===== config.mk =====
export PLATFORM = ihp-sg13g2
export DESIGN_NAME = oscillator_phase_flat
export DESIGN_NICKNAME = d
export VERILOG_FILES = /design/src/rtl/oscillator_phase_if.sv /design/src/rtl/oscillator_phase.sv /design/src/flat_wrapper.sv
export SDC_FILE = /design/constraint.sdc
export NUM_CORES = 1
export LEC_CHECK = 0
export BUFFER_PORTS_ARGS = -buffer_cell sg13g2_buf_2
export CAP_MARGIN = 20
export CORE_UTILIZATION = 62
export CTS_CLUSTER_DIAMETER = 150
export DETAILED_ROUTE_END_ITERATION = 10
export PLACE_DENSITY = 0.85
export SETUP_SLACK_MARGIN = 0.2
export SLEW_MARGIN = 20
export SYNTH_ARGS = -nofsm -noshare
export SYNTH_HDL_FRONTEND = slang
export SYNTH_SLANG_ARGS = --single-unit

===== constraint.sdc =====
create_clock -name clock -period 3.7 [get_ports clock]
set_input_delay 0.74 -clock clock [delete_from_list [all_inputs] [get_ports clock]]
set_output_delay 0.74 -clock clock [all_outputs]
set_load 0.01 [all_outputs]

===== src/rtl/oscillator_phase_if.sv =====
// Shared half-cycle type and the voice-oscillator bus.
// The controller side (master) drives the tick, enable, sync and increment
// inputs; the oscillator (slave) returns state, phase and the two strobes.

package OSCILLATOR;
    typedef enum logic {
        FRONT = 1'b0,
        BACK  = 1'b1
    } oscillator_state_t;
endpackage

interface oscillator_phase_if #(
    parameter int PHASE_WIDTH = 32
);
    logic                          sample_tick;
    logic                          enable;
    logic                          sync;
    logic [PHASE_WIDTH-1:0]        increment;
    OSCILLATOR::oscillator_state_t state;
    logic [PHASE_WIDTH-1:0]        phase;
    logic                          sample_valid;
    logic                          cycle_wrap;

    modport master (
        output sample_tick, enable, sync, increment,
        input  state, phase, sample_valid, cycle_wrap
    );

    modport slave (
        input  sample_tick, enable, sync, increment,
        output state, phase, sample_valid, cycle_wrap
    );
endinterface


===== src/rtl/oscillator_phase.sv =====
// Per-voice phase accumulator feeding the waveform shapers.
// A full period is two half-cycles (FRONT then BACK); phase counts up from
// zero in each half and the carry out of the accumulator flips the half.
//
// state | meaning
// ------+-------------------------------------------------------------
// IDLE  | voice off; phase held at 0 / FRONT, sync requests ignored
// RUN   | voice on; each sample tick advances or restarts the phase

module oscillator_phase #(
    parameter int PHASE_WIDTH = 32
) (
    input  logic               clock,
    input  logic               reset,
    oscillator_phase_if.slave  bus
);
    import OSCILLATOR::*;

    typedef enum logic {
        IDLE = 1'b0,
        RUN  = 1'b1
    } fsm_t;

    fsm_t                 fsm;
    logic                 sync_pending;
    logic [PHASE_WIDTH:0] sum;

    // One extra bit catches the carry that marks the end of a half-cycle.
    assign sum = {1'b0, bus.phase} + {1'b0, bus.increment};

    // Sequencer: enable drop beats sync, sync beats accumulation.
    always_ff @(posedge clock) begin
        if (reset) begin
            fsm              <= IDLE;
            sync_pending     <= 1'b0;
            bus.state        <= FRONT;
            bus.phase        <= '0;
            bus.sample_valid <= 1'b0;
            bus.cycle_wrap   <= 1'b0;
        end else begin
            bus.sample_valid <= 1'b0;
            bus.cycle_wrap   <= 1'b0;
            if (!bus.enable) begin
                fsm          <= IDLE;
                sync_pending <= 1'b0;
                bus.state    <= FRONT;
                bus.phase    <= '0;
            end else if (fsm == IDLE) begin
                // The start tick is itself a restart, so a sync seen while
                // idle has nothing left to do.
                sync_pending <= 1'b0;
                if (bus.sample_tick) begin
                    fsm              <= RUN;
                    bus.state        <= FRONT;
                    bus.phase        <= '0;
                    bus.sample_valid <= 1'b1;
                end
            end else if (bus.sample_tick) begin
                bus.sample_valid <= 1'b1;
                sync_pending     <= 1'b0;
                if (bus.sync || sync_pending) begin
                    bus.state <= FRONT;
                    bus.phase <= '0;
                end else begin
                    bus.phase <= sum[PHASE_WIDTH-1:0];
                    if (sum[PHASE_WIDTH]) begin
                        bus.state <= (bus.state == FRONT) ? BACK : FRONT;
                        if (bus.state == BACK) begin
                            bus.cycle_wrap <= 1'b1;
                        end
                    end
                end
            end else if (bus.sync) begin
                sync_pending <= 1'b1;
            end
        end
    end

endmodule


===== src/flat_wrapper.sv =====
// flat-port wrapper written by rule: the top's interface ports become plain ports
module oscillator_phase_flat import OSCILLATOR::*;
#(
    parameter int PHASE_WIDTH = 32
)
  (clock, reset, bus_sample_tick, bus_enable, bus_sync, bus_increment, bus_state, bus_phase, bus_sample_valid, bus_cycle_wrap);
  oscillator_phase_if #(.PHASE_WIDTH(PHASE_WIDTH)) bus_i ();
  input  logic clock;
  input  logic reset;
  input wire logic [$bits(bus_i.sample_tick)-1:0] bus_sample_tick;
  input wire logic [$bits(bus_i.enable)-1:0] bus_enable;
  input wire logic [$bits(bus_i.sync)-1:0] bus_sync;
  input wire logic [$bits(bus_i.increment)-1:0] bus_increment;
  output wire logic [$bits(bus_i.state)-1:0] bus_state;
  output wire logic [$bits(bus_i.phase)-1:0] bus_phase;
  output wire logic [$bits(bus_i.sample_valid)-1:0] bus_sample_valid;
  output wire logic [$bits(bus_i.cycle_wrap)-1:0] bus_cycle_wrap;
  assign bus_i.sample_tick = bus_sample_tick;
  assign bus_i.enable = bus_enable;
  assign bus_i.sync = bus_sync;
  assign bus_i.increment = bus_increment;
  assign bus_state = bus_i.state;
  assign bus_phase = bus_i.phase;
  assign bus_sample_valid = bus_i.sample_valid;
  assign bus_cycle_wrap = bus_i.cycle_wrap;
  oscillator_phase #(.PHASE_WIDTH(PHASE_WIDTH)) u_core (.clock(clock), .reset(reset), .bus(bus_i));
endmodule

===== ihp-sg13g2_excerpts/config.mk =====
# Excerpt of ihp-sg13g2/config.mk
# A value set with ?= is a default, which the design's own settings replace.
export DONT_USE_CELLS += \
sg13g2_lgcp_1 \
sg13g2_sighold \
sg13g2_slgcp_1 \
sg13g2_dfrbp_2
export IO_PLACER_V ?= Metal2
export IO_PLACER_H ?= Metal3
export MIN_ROUTING_LAYER    ?= Metal2
export MAX_ROUTING_LAYER    ?= Metal5

===== ihp-sg13g2_excerpts/tech.lef =====
# Excerpt of ihp-sg13g2/lef/sg13g2_tech.lef
LAYER Metal1
  TYPE ROUTING ;
  DIRECTION HORIZONTAL ;
  PITCH 0.42 ;
  WIDTH 0.16 ;
END Metal1
LAYER Metal2
  TYPE ROUTING ;
  DIRECTION VERTICAL ;
  PITCH 0.48 ;
  WIDTH 0.20 ;
END Metal2
LAYER Metal3
  TYPE ROUTING ;
  DIRECTION HORIZONTAL ;
  PITCH 0.42 ;
  WIDTH 0.20 ;
END Metal3
LAYER Metal4
  TYPE ROUTING ;
  DIRECTION VERTICAL ;
  PITCH 0.48 ;
  WIDTH 0.20 ;
END Metal4
LAYER Metal5
  TYPE ROUTING ;
  DIRECTION HORIZONTAL ;
  PITCH 0.42 ;
  WIDTH 0.20 ;
END Metal5
# Excerpt of ihp-sg13g2/lef/sg13g2_stdcell.lef
SITE CoreSite
  CLASS CORE ;
  SIZE 0.48 BY 3.78 ;
END CoreSite

===== ihp-sg13g2_excerpts/setRC.tcl =====
# Excerpt of ihp-sg13g2/setRC.tcl
# Resistance in kohm and capacitance in pF, per um of wire. Final timing uses extracted values instead.
set_layer_rc -layer Metal2 -resistance 2.53519E-03 -capacitance 1.69121E-04
set_layer_rc -layer Metal3 -resistance 1.54329E-03 -capacitance 1.82832E-04
set_layer_rc -layer Metal4 -resistance 6.31424E-04 -capacitance 1.66454E-04
set_layer_rc -layer Metal5 -resistance 6.84051E-04 -capacitance 8.57431E-05
set_wire_rc -signal -resistance 2.07259E-03 -capacitance 1.73072E-04
set_wire_rc -clock -resistance 2.48603E-03 -capacitance 1.44812E-04

===== ihp-sg13g2_excerpts/cells.lib =====
/* An excerpt, not the whole library; the values are those that the flow read. It holds, for a
   selection of cell families, the type with the most total area after synthesis of run 1. It also
   covers part of the worst setup path after layout of run 1. Some of that path's arcs have their
   delay table, with only the index points near the path's slews and loads. Of an arc's conditions,
   only those that set its delay on the path are kept. Further tables are examples, with their first
   few index points only. Everything else is left out. */
/* ihp-sg13g2/lib/sg13g2_stdcell_typ_1p20V_25C.lib */
library (sg13g2_stdcell_typ_1p20V_25C) {
  delay_model : table_lookup;
  capacitive_load_unit (1,pf);
  leakage_power_unit : "1pW";
  time_unit : "1ns";
  voltage_unit : "1V";
  input_threshold_pct_fall : 50;
  input_threshold_pct_rise : 50;
  nom_temperature : 25;
  nom_voltage : 1.2;
  output_threshold_pct_fall : 50;
  output_threshold_pct_rise : 50;
  slew_lower_threshold_pct_fall : 20;
  slew_lower_threshold_pct_rise : 20;
  slew_upper_threshold_pct_fall : 80;
  slew_upper_threshold_pct_rise : 80;
  operating_conditions (sg13g2_stdcell_typ_1p20V_25C) {
    process : 1;
    temperature : 25;
    voltage : 1.2;
  }
  lu_table_template (TIMING_DELAY_7x7ds1) {
    variable_1 : input_net_transition;
    variable_2 : total_output_net_capacitance;
  }
  power_lut_template (passive_POWER_7x1ds1) {
    variable_1 : input_transition_time;
  }
  cell (sg13g2_a21o_1) {
    area : 12.7008;
    cell_leakage_power : 158.296;
    pin (X) {
      direction : "output";
      function : "((A1*A2)+B1)";
      max_capacitance : 0.3;
      timing () {
        related_pin : "A2";
        timing_sense : positive_unate;
        timing_type : combinational;
        when : "!B1";
        cell_fall (TIMING_DELAY_7x7ds1) {
          index_1 ("0.0186, 0.0966, 0.174");
          index_2 ("0.001, 0.0234, 0.039");
          values ( \
            "0.100553, 0.165033, 0.201213", \
            "0.131804, 0.196942, 0.23306", \
            "0.153553, 0.220067, 0.256482" \
          );
        }
      }
    }
    pin (A1) {
      direction : "input";
      capacitance : 0.00271758;
    }
    pin (A2) {
      direction : "input";
      capacitance : 0.00280734;
    }
    pin (B1) {
      direction : "input";
      capacitance : 0.00263163;
    }
  }
  cell (sg13g2_and2_1) {
    area : 9.072;
    pin (X) {
      direction : "output";
      function : "(A*B)";
      max_capacitance : 0.3;
      timing () {
        related_pin : "B";
        timing_sense : positive_unate;
        timing_type : combinational;
        cell_fall (TIMING_DELAY_7x7ds1) {
          index_1 ("0.0186, 0.0966");
          index_2 ("0.001, 0.0234, 0.039");
          values ( \
            "0.0614448, 0.117965, 0.153018", \
            "0.0973659, 0.155017, 0.190214" \
          );
        }
      }
    }
    pin (A) {
      direction : "input";
      capacitance : 0.00254256;
    }
    pin (B) {
      direction : "input";
      capacitance : 0.00253612;
    }
  }
  cell (sg13g2_buf_1) {
    area : 7.2576;
    pin (X) {
      direction : "output";
      function : "A";
      max_capacitance : 0.3;
      timing () {
        related_pin : "A";
        timing_sense : positive_unate;
        timing_type : combinational;
        cell_fall (TIMING_DELAY_7x7ds1) {
          index_1 ("0.0966, 0.174");
          index_2 ("0.0234, 0.039");
          values ( \
            "0.142136, 0.177085", \
            "0.163464, 0.198522" \
          );
        }
      }
    }
    pin (A) {
      direction : "input";
      capacitance : 0.00226339;
    }
  }
  cell (sg13g2_dfrbpq_1) {
    area : 48.9888;
    cell_leakage_power : 510.516;
    pin (Q) {
      direction : "output";
      function : "IQ";
      max_capacitance : 0.3;
    }
    pin (CLK) {
      direction : "input";
      capacitance : 0.00276968;
      internal_power () {
        rise_power (passive_POWER_7x1ds1) {
          index_1 ("0.0186, 0.0966, 0.174");
          values ( \
            "0.0110468, 0.0106605, 0.0106869" \
          );
        }
      }
    }
    pin (D) {
      direction : "input";
      capacitance : 0.00141962;
    }
    pin (RESET_B) {
      direction : "input";
      capacitance : 0.00508666;
    }
    ff (IQ,IQN) {
      clear : "RESET_B'";
      clocked_on : "CLK";
      next_state : "D";
    }
  }
  cell (sg13g2_mux2_1) {
    area : 18.144;
    pin (X) {
      direction : "output";
      function : "(!S*A0)+(S*A1)";
      max_capacitance : 0.3;
      timing () {
        related_pin : "S";
        timing_sense : negative_unate;
        timing_type : combinational;
        when : "(A0 * !A1)";
        cell_fall (TIMING_DELAY_7x7ds1) {
          index_1 ("0.174, 0.3294");
          index_2 ("0.001, 0.0234");
          values ( \
            "0.193266, 0.259153", \
            "0.223782, 0.289763" \
          );
        }
      }
    }
    pin (A0) {
      direction : "input";
      capacitance : 0.00278055;
    }
    pin (A1) {
      direction : "input";
      capacitance : 0.00288461;
    }
    pin (S) {
      direction : "input";
      capacitance : 0.00505031;
    }
  }
  cell (sg13g2_nand4_1) {
    area : 10.8864;
    pin (Y) {
      direction : "output";
      function : "!(A*B*C*D)";
      max_capacitance : 0.3;
      timing () {
        related_pin : "A";
        timing_sense : negative_unate;
        timing_type : combinational;
        cell_fall (TIMING_DELAY_7x7ds1) {
          index_1 ("0.0186, 0.0966, 0.174");
          index_2 ("0.001, 0.0234");
          values ( \
            "0.0571422, 0.23621", \
            "0.0832838, 0.269501", \
            "0.101703, 0.302745" \
          );
        }
      }
    }
    pin (A) {
      direction : "input";
      capacitance : 0.00287103;
    }
    pin (B) {
      direction : "input";
      capacitance : 0.00301034;
    }
    pin (C) {
      direction : "input";
      capacitance : 0.00302907;
    }
    pin (D) {
      direction : "input";
      capacitance : 0.00299934;
    }
  }
  cell (sg13g2_nor4_1) {
    area : 10.8864;
    pin (Y) {
      direction : "output";
      function : "!(A+B+C+D)";
      max_capacitance : 0.3;
      timing () {
        related_pin : "B";
        timing_sense : negative_unate;
        timing_type : combinational;
        cell_rise (TIMING_DELAY_7x7ds1) {
          index_1 ("0.0186, 0.0966");
          index_2 ("0.001, 0.0234");
          values ( \
            "0.110973, 0.377816", \
            "0.136035, 0.404107" \
          );
        }
      }
    }
    pin (A) {
      direction : "input";
      capacitance : 0.00298675;
    }
    pin (B) {
      direction : "input";
      capacitance : 0.003003;
    }
    pin (C) {
      direction : "input";
      capacitance : 0.00297233;
    }
    pin (D) {
      direction : "input";
      capacitance : 0.00283259;
    }
  }
  cell (sg13g2_o21ai_1) {
    area : 9.072;
    cell_leakage_power : 126.64;
    pin (Y) {
      direction : "output";
      function : "!((A1+A2)*B1)";
      max_capacitance : 0.3;
      timing () {
        related_pin : "A1";
        timing_sense : negative_unate;
        timing_type : combinational;
        cell_rise (TIMING_DELAY_7x7ds1) {
          index_1 ("0.0186, 0.0966, 0.174");
          index_2 ("0.001, 0.0234");
          values ( \
            "0.0668415, 0.223627", \
            "0.0953483, 0.256032", \
            "0.113884, 0.283765" \
          );
        }
      }
    }
    pin (A1) {
      direction : "input";
      capacitance : 0.00337155;
    }
    pin (A2) {
      direction : "input";
      capacitance : 0.0033406;
    }
    pin (B1) {
      direction : "input";
      capacitance : 0.00320963;
    }
  }
}

* Word-level counts from Yosys, hierarchy flattened
Index checks and enable logic that the tools add are counted. Widths: inputs -> output; s select.
Word-level totals: flip-flop bits (word level) 37, input bits 37, output and inout port bits 35, logic and storage cells 30
Cells by class: $add $sub $neg 1, equal/unequal tests 1, multiplexer cells 13, bitwise logic cells 4, reductions and logical operators 5
Operators with widths (count):
- $mux 32 | 4
- $add 32x32->33 | 1
- $mux 1 | 9
- $reduce_or 6->1 | 1
- $not 1->1 | 4
- $reduce_or 4->1 | 1
- $ne 3x3->1 const B | 1
- $reduce_and 2->1 | 1
- $reduce_or 2->1 | 1
- $logic_or 1x1->1 | 1

* Logic depth before layout (Yosys ltp)
Gate-level depths: netlist of run 1.
depth in word-level cells 5, depth in mapped cells 14, mapped depth without buffers 12

* Worst setup path before layout of run 1
OpenSTA, ideal clock, no wires.
path kind in2reg, start point in bus_increment[15], end point reg u_core.bus.state (netlist name), setup time 0.118 ns, arrival time 2.286 ns, required time 3.582 ns, slack 1.296 ns, cell stages on the path 14, path buffers 2, cell sequence buf_1 > a22oi_1 > o21ai_1 > a21o_1 > and2_1 > nor4_1 > a22oi_1 > buf_2 > o21ai_1 > nand4_1 > nor2_1 > a21o_1 > nand4_1 > mux2_1
Between the ends: word-level cells in the longest chain between the ends 3
Ends and longest elaborated chain:
- start, declared | RTL line flat_wrapper.sv:13 | input wire logic [$bits(bus_i.increment)-1:0] bus_increment;
- $add 32x32->33 | RTL line oscillator_phase.sv:29 | assign sum = {1'b0, bus.phase} + {1'b0, bus.increment};
- $ne 3x3->1 (no source line)
- $reduce_and 2->1 (no source line)
No other way between the ends. A chain may end at the register's enable or synchronous reset.

* Worst setup path in the final report of run 1
start point in bus_increment[15], end point reg u_core.bus.phase[31] (netlist name)
Between the ends: word-level cells in the longest chain between the ends 4
Ends and longest elaborated chain:
- $add 32x32->33 | RTL line oscillator_phase.sv:29
- $mux 32 | RTL line oscillator_phase.sv:61 | if (bus.sync || sync_pending) begin
- $mux 32 | RTL line oscillator_phase.sv:58 | end else if (bus.sample_tick) begin
- $mux 32 | RTL line oscillator_phase.sv:48 | end else if (fsm == IDLE) begin
No other way between the ends. The select of a mux whose other input is x is not followed.

* Cells and area after synthesis of run 1, for the excerpt's cell types
Cells by type:
- dfrbpq_1 | count 37, total area 1812.6 um^2
- o21ai_1 | count 70, total area 635.0 um^2
- a21o_1 | count 34, total area 431.8 um^2
- buf_1 | count 26, total area 188.7 um^2
- and2_1 | count 11, total area 99.8 um^2
- mux2_1 | count 3, total area 54.4 um^2
- nor4_1 | count 3, total area 32.7 um^2
- nand4_1 | count 2, total area 21.8 um^2
- types not in the excerpt (21) | count 274, total area 2634.0 um^2
- all cells | count 460, total area 5910.8 um^2

* Cell delays on the worst setup path of the routed design of run 1
With extracted wires. A load is pins plus wire; the timer also models wire resistance, so a delay can differ from the table's value at that load.
Launch: path kind in2reg, arrival at the input port 0.7400 ns
Arcs:
- buf_2 | arc A -> X, transitions fall -> fall, input wire delay 0.0000 ns, input transition 0.0001 ns, fanout 6, output load 0.0331 pF, cell delay 0.0950 ns
- nor2_1 | arc B -> Y, transitions fall -> rise, input wire delay 0.0006 ns, input transition 0.0622 ns, fanout 3, output load 0.0123 pF, cell delay 0.1186 ns
- o21ai_1 | arc A1 -> Y, transitions rise -> fall, input wire delay 0.0001 ns, input transition 0.1235 ns, fanout 1, output load 0.0050 pF, cell delay 0.0981 ns
- a21o_1 | arc A2 -> X, transitions fall -> fall, input wire delay 0.0000 ns, input transition 0.0581 ns, fanout 2, output load 0.0126 pF, cell delay 0.1499 ns
- and2_1 | arc B -> X, transitions fall -> fall, input wire delay 0.0002 ns, input transition 0.0548 ns, fanout 1, output load 0.0073 pF, cell delay 0.0941 ns
- nor4_1 | arc B -> Y, transitions fall -> rise, input wire delay 0.0001 ns, input transition 0.0332 ns, fanout 1, output load 0.0059 pF, cell delay 0.1744 ns
- a22oi_1 | arc A2 -> Y, transitions rise -> fall, input wire delay 0.0001 ns, input transition 0.1594 ns, fanout 2, output load 0.0121 pF, cell delay 0.1507 ns
- buf_1 | arc A -> X, transitions fall -> fall, input wire delay 0.0002 ns, input transition 0.1045 ns, fanout 8, output load 0.0336 pF, cell delay 0.1668 ns
- o21ai_1 | arc A2 -> Y, transitions fall -> rise, input wire delay 0.0005 ns, input transition 0.1098 ns, fanout 1, output load 0.0063 pF, cell delay 0.1308 ns
- nand4_1 | arc A -> Y, transitions rise -> fall, input wire delay 0.0001 ns, input transition 0.1061 ns, fanout 2, output load 0.0138 pF, cell delay 0.1932 ns
- nor2_1 | arc A -> Y, transitions fall -> rise, input wire delay 0.0004 ns, input transition 0.1864 ns, fanout 3, output load 0.0188 pF, cell delay 0.2032 ns
- mux2_1 | arc S -> X, transitions rise -> fall, input wire delay 0.0002 ns, input transition 0.1830 ns, fanout 1, output load 0.0047 pF, cell delay 0.2058 ns
- o21ai_1 | arc A1 -> Y, transitions fall -> rise, input wire delay 0.0000 ns, input transition 0.0395 ns, fanout 1, output load 0.0088 pF, cell delay 0.1294 ns
- o21ai_1 | arc B1 -> Y, transitions rise -> fall, input wire delay 0.0001 ns, input transition 0.1246 ns, fanout 1, output load 0.0047 pF, cell delay 0.0754 ns
End of the path: arrival time 2.7280 ns, required time 3.8032 ns, slack 1.0752 ns

==> metrics.yaml, run 1 <==
slowest_stage: "mux2_1"
p_clk_share_pct: 23.3
pwr-share-comb_pct: 9.9
detail_route.wl_per_cell_microns: 21.5
ys_ff_latch: 37
final_cells: 564
drtIter0Drc: 287
num_io_pins: 72
syn2layout_area_growth_pct: 15.3
vias: 3410
worstPathMaxFanout: 8
die_area_sq_mm: 0.0176
grt_pass1_wl_microns: 19500
grtUsageTotal_pct: 9.65
worst_ep_arrival_time_ns: 2.73
via_per_inst: 6.05
drc: 0
synthFlopType: "dfrbpq_1"
synth_area_sq_mm: 0.00591
slew_headroom_pct: 86.0
fin_crit_sh_pct: 70.9
finClkSkew_ns: 0.00541
maxCapViolations: 0
endpoint_kind: "register"
rr_endpoint: "u_core.bus.phase[31]$_SDFFE_PP0P_"
yosysMostFrequentCell: "o21ai_1"
max_freq_mhz: 381
grt-ovfl-total: 0
crit_path_start_kind: "primary input"
yosys_warnings: 1
yosysTopAreaCellShare_pct: 30.7
fillers: 462
htreeDepth: 3
synthTopCellsByCount: "o21ai_1 (70), nand2_1 (54), dfrbpq_1 (37)"
nWellTaps: 0
numPortBuffers: 71
antenna_left: 0
grt_max_degree: 9
clock_sinks: 37
fp.coreArea_sq_mm: 0.00916
cp-startpoint: "bus_increment[15]"
peakVddDrop_v: 0.00118
status: "complete, no violations"
crit_type: "in -> reg"
setup_viol: 0
synth.area.top_cells: "dfrbpq_1 (31%), o21ai_1 (11%), a21o_1 (7.3%), nand2_1 (6.6%), xnor2_1 (4.9%)"
cts_tree: "built"
reg2regPathDepth: 13
critPathRequiredTime_ns: 3.80
place_congestion: 0.490
wl_microns: 12100
seqCellArea_sq_mm: 0.00181
grt_pass1_vias: 3257
worst_hold_path.num_cells: 2
cts_buffers: 9
power_density_mw_per_mm2: 120
dr.pass1.iters: 5
synth_seq_area_share_pct: 30.7
tns_ns: 0
drive_gt1_share_pct: 14.5
cp-endpoint: "u_core.bus.phase[31]$_SDFFE_PP0P_"
leakagePower_nw: 177
cts_buffer_depth: 2
start_util_pct: 64.5
reg2reg_slack_ns: 1.39
hpwl_microns: 9610
cts_setup_buffers: 0
rsz0062_at_grt: "no"
multiInputGateArea_sq_mm: 0.00372
antenna_found_initial: 0
period_minus_slack_ns: 2.62
cpMostUsedCell: "o21ai_1"
num_rows: 25
root_buffer: "buf_4"
dp_cells: 552
path_clk_slew_ns: 0.04
fp.dieW_microns: 133
crit_chain: "buf_2, nor2_1, o21ai_1, a21o_1, and2_1, nor4_1, a22oi_1, buf_1, o21ai_1, nand4_1, nor2_1, mux2_1, o21ai_1, o21ai_1"
cts_hold_buf: 0
fp.dieH_microns: 133
r2r_start: "u_core.bus.phase[12]$_SDFFE_PP0P_"
syn_inst: 460
worstSkewPairLatency_ns: 0.22
slowest_delay_ns: 0.21
min_path_type: "reg -> reg"
pwr-share-seq_pct: 66.8
finalHoldViolations: 0
worstMarginPinSlew_ns: 0.351
drv_slew: 0
drv_fanout: 0
p_int_mw: 0.667
swShare_pct: 18.2
antenna_cells: 0
p_sw_mw: 0.149
yosysUniqueCellTypes: 29
avgSynthCellArea_sq_um: 12.9
yosysTopAreaCell: "dfrbpq_1"
ctsResizeCount: 0
layout.nets: 600
==> worst min-delay path by stage <==
stage                     slack [ns]                               end                             start
after floorplan                 0.28  u_core.sync_pending$_SDFFE_PP0P_             u_core.fsm$_SDFF_PP0_
after global placement          0.28  u_core.bus.phase[2]$_SDFFE_PP0P_  u_core.bus.phase[2]$_SDFFE_PP0P_
after detailed placement        0.29  u_core.bus.phase[2]$_SDFFE_PP0P_  u_core.bus.phase[2]$_SDFFE_PP0P_
after CTS                       0.30  u_core.bus.phase[2]$_SDFFE_PP0P_  u_core.bus.phase[2]$_SDFFE_PP0P_
after global routing            0.32  u_core.bus.phase[2]$_SDFFE_PP0P_  u_core.bus.phase[2]$_SDFFE_PP0P_
final                           0.30  u_core.bus.phase[2]$_SDFFE_PP0P_  u_core.bus.phase[2]$_SDFFE_PP0P_
==> metrics by stage <==
step	utilization (%)	hold WS [ns]	cell area [sq um]	worst slack (ns)	total power, mW
floorplan	-	0.285	6170	1.30	0.602
global placement	72.8	0.282	6670	1.02	0.627
detailed placement	72.8	0.288	6670	0.913	0.630
CTS	74.4	0.301	6820	1.16	0.820
global route	74.4	0.320	6820	0.897	0.851
finish	74.4	0.297	6820	1.08	0.816
==> critical path: cells and delay by family <==
kind | cells | cell delay (ns)
compound gates | 6 | 0.74
buf+inv | 2 | 0.27
mux | 1 | 0.21
simple gates | 5 | 0.77
==> logic make-up after synthesis <==
kind of cell / after synthesis / synth area share [%]
other: 1 / 0.123
multiplexers: 3 / 0.921
AO/OA/AOI/OAI: 145 / 25.7
flip-flops: 37 / 30.7
XOR/XNOR: 36 / 8.84
AND/OR/NAND/NOR: 187 / 27.4
buffers and inverters: 51 / 6.29
==> metal layers <==
metal / wire [microns] / GRT usage (%) / vias to the layer above
Metal1: - / - / 1794
Metal2: 6700 / 26.5 / 1503
Metal3: 4860 / 13.6 / 113
Metal4: 564 / 0.214 / 0
Metal5: 0 / 0 / -
==> final cells by class <==
class / instances / area share (%)
clock inverters: 3 / 0.240
tie cells: 37 / 3.94
flip-flops and latches: 37 / 26.6
multi-input cells: 371 / 54.6
clock buffers: 9 / 1.92
inverters: 20 / 1.60
repair buffers: 87 / 11.2
==> sequential cells by signal, indices dropped and copies added, names as in the netlist <==
signal                   flops
u_core.bus.sample_valid      1
u_core.fsm                   1
u_core.bus.phase            32
u_core.sync_pending          1
u_core.bus.state             1
u_core.bus.cycle_wrap        1
==> cell usage in the layout (no fill, tap or decap), types with 16 or more instances in the layout <==
cell type,synthesis,routed
a21o_1,34,34
a21oi_1,17,17
buf_1,26,16
buf_2,3,71
dfrbpq_1,37,37
inv_1,20,23
nand2_1,54,54
nand3_1,17,17
nor2_1,31,31
nor3_1,20,20
o21ai_1,70,70
tiehi,1,37
xnor2_1,20,20
xor2_1,16,16
==> power by group through the flow <==
stage | logic [mW] | registers [mW] | clock network, mW
after CTS | 0.0788 | 0.545 | 0.196
after detailed placement | 0.0783 | 0.552 | 0
final | 0.0804 | 0.545 | 0.190
after global routing | 0.0892 | 0.544 | 0.218
after floorplan | 0.0506 | 0.551 | 0
after global placement | 0.0754 | 0.552 | 0
(Power assumes the default switching activity.)
==> run 2: changes to the inputs <==
--- a/config.mk
+++ b/config.mk
@@ -7,10 +7,10 @@
 export LEC_CHECK = 0
 export BUFFER_PORTS_ARGS = -buffer_cell sg13g2_buf_2
 export CAP_MARGIN = 20
-export CORE_UTILIZATION = 62
+export CORE_UTILIZATION = 52
 export CTS_CLUSTER_DIAMETER = 150
 export DETAILED_ROUTE_END_ITERATION = 10
-export PLACE_DENSITY = 0.85
+export PLACE_DENSITY = 0.76
 export SETUP_SLACK_MARGIN = 0.2
 export SLEW_MARGIN = 20
 export SYNTH_ARGS = -nofsm -noshare
==> constraint.sdc (replaced) <==
create_clock -name clock -period 2.1 [get_ports clock]
set_input_delay 0.42 -clock clock [delete_from_list [all_inputs] [get_ports clock]]
set_output_delay 0.42 -clock clock [all_outputs]
set_load 0.01 [all_outputs]
==> run 2 against run 1 <==
Effect of this change: total power increased by 81%; flip-flop and latch count is the same; combinational power rose by 120%; utilization fell by 2.9 points; die area increased by 14%; global-route usage shrank 0.52 points; non-clock buffer count rose by 90; via count rose by 10%; clock skew is essentially flat; highest routed layer is now Metal5; sequential share of layout area decreased by 3.0 points.
==> metrics.yaml, run 2 (synthesized netlist as in run 1, its figures left out) <==
crit_chain: "buf_16, o21ai_1, a221oi_1, o21ai_1, a221oi_1, buf_2, a221oi_1, nand2b_1, a221oi_1, nor3_1, o21ai_1, xor2_1, a21oi_1, o21ai_1"
die_area_sq_mm: 0.0201
multiInputGateArea_sq_mm: 0.00382
via_per_inst: 5.74
start_util_pct: 54.6
grt_max_degree: 9
maxCapViolations: 0
layout.nets: 690
min_path_type: "reg -> reg"
peakVddDrop_v: 0.00278
drive_gt1_share_pct: 18.0
dr.pass1.iters: 5
regMostFlops: "u_core.bus.phase"
worstMarginPinSlew_ns: 0.286
endpoint_kind: "register"
worst_ep_arrival_time_ns: 2.17
syn2layout_area_growth_pct: 31.0
antenna_found_initial: 0
antenna_cells: 0
fp.coreArea_sq_mm: 0.0108
hpwl_microns: 10100
place_congestion: 0.516
finClkSkew_ns: 0.00589
crit_type: "in -> reg"
num_io_pins: 72
nWellTaps: 0
drc: 0
final_cells: 654
tns_ns: 0
wl_microns: 13200
leakagePower_nw: 234
fin_crit_sh_pct: 98.8
dp_cells: 622
slew_headroom_pct: 88.6
drv_slew: 0
rsz0062_at_grt: "yes"
detail_route.wl_per_cell_microns: 20.2
vias: 3756
cts_buffers: 9
drv_fanout: 0
layout_common_cells: "buf_1 (95), buf_2 (74), o21ai_1 (70)"
slowest_delay_ns: 0.20
final_util_pct: 71.5
root_buffer: "buf_4"
cts_hold_buf: 0
cts_tree: "built"
finalHoldViolations: 0
critPathRequiredTime_ns: 2.20
grt_pass1_vias: 3582
drtIter0Drc: 271
htreeDepth: 3
fp.dieH_microns: 142
num_rows: 27
largest_reg_flops: 32
final_common_cell: "buf_1"
max_freq_mhz: 482
period_minus_slack_ns: 2.07
grt-ovfl-total: 0
grtUsageTotal_pct: 9.13
power_density_mw_per_mm2: 191
path_clk_slew_ns: 0.04
antenna_left: 0
numPortBuffers: 71
fp.dieW_microns: 142
seqCellArea_sq_mm: 0.00182
total_power_mw: 1.48
setup_slack_ns: 0.0253
fillers: 548
slowest_stage: "a221oi_1"
setup_viol: 0
grt_pass1_wl_microns: 21200
worstSkewPairLatency_ns: 0.23
cts_buffer_depth: 2
clock_sinks: 37
crit_path_start_kind: "primary input"
status: "complete, no violations"
worstPathMaxFanout: 5
dp_slack_ns: -0.151
[run 2: final cells by class]
| cell class | instances | share of cell area (%) |
|---|---|---|
| Timing Repair Buffer | 177 | 20.3 |
| Clock buffer | 9 | 1.69 |
| Inverter | 20 | 1.41 |
| Multi-Input combinational cell | 371 | 49.3 |
| Clock inverter | 3 | 0.211 |
| Sequential cell | 37 | 23.6 |
| Tie cell | 37 | 3.47 |
[run 2: worst paths after layout]
kind	slack, ns	startpoint	cells past startpoint	to
max	0.03	bus_increment[2]	14	u_core.bus.phase[21]$_SDFFE_PP0P_
min	0.31	u_core.bus.phase[1]$_SDFFE_PP0P_	1	u_core.bus.phase[1]$_SDFFE_PP0P_
max reg2reg	0.07	u_core.bus.phase[2]$_SDFFE_PP0P_	16	u_core.bus.phase[24]$_SDFFE_PP0P_
min reg2reg	0.31	u_core.bus.phase[1]$_SDFFE_PP0P_	1	u_core.bus.phase[1]$_SDFFE_PP0P_
[run 2: critical path: cells and delay by family]
kind	cells	cell delay, ns
buffers and inverters	2	0.17
AND/OR/NAND/NOR	2	0.21
XOR/XNOR	1	0.15
AO/OA/AOI/OAI	9	1.23
[run 2: what timing repair did]
item / 4_1_cts / 5_1_grt
setup buffers: 18 / 2
setup endpoints to repair: 12 / 20
gates resized for setup: 21 / 9
pin swaps: 24 / 19
[run 2: through the flow]
| stage | cell area [sq um] | hold WS, ns |
|---|---|---|
| floorplan | 6260 | 0.285 |
| global placement | 7240 | 0.288 |
| detailed placement | 7240 | 0.300 |
| CTS | 7690 | 0.313 |
| global route | 7740 | 0.326 |
| finish | 7740 | 0.310 |
[run 2: where the power goes]
part	internal (mW)	total, mW	switching, mW
Sequential	0.957	0.960	0.00328
Combinational	0.0802	0.173	0.0929
Clock	0.162	0.343	0.181
Total	1.20	1.48	0.278
[run 2: metal layers]
metal,share of wire (%),GRT usage (%),wire length (microns),vias up
Metal4,7.3,0.604,965,2
Metal1,-,-,-,1972
Metal5,0.27,0,36,-
Metal3,39,13.0,5190,146
Metal2,53,24.3,7020,1636
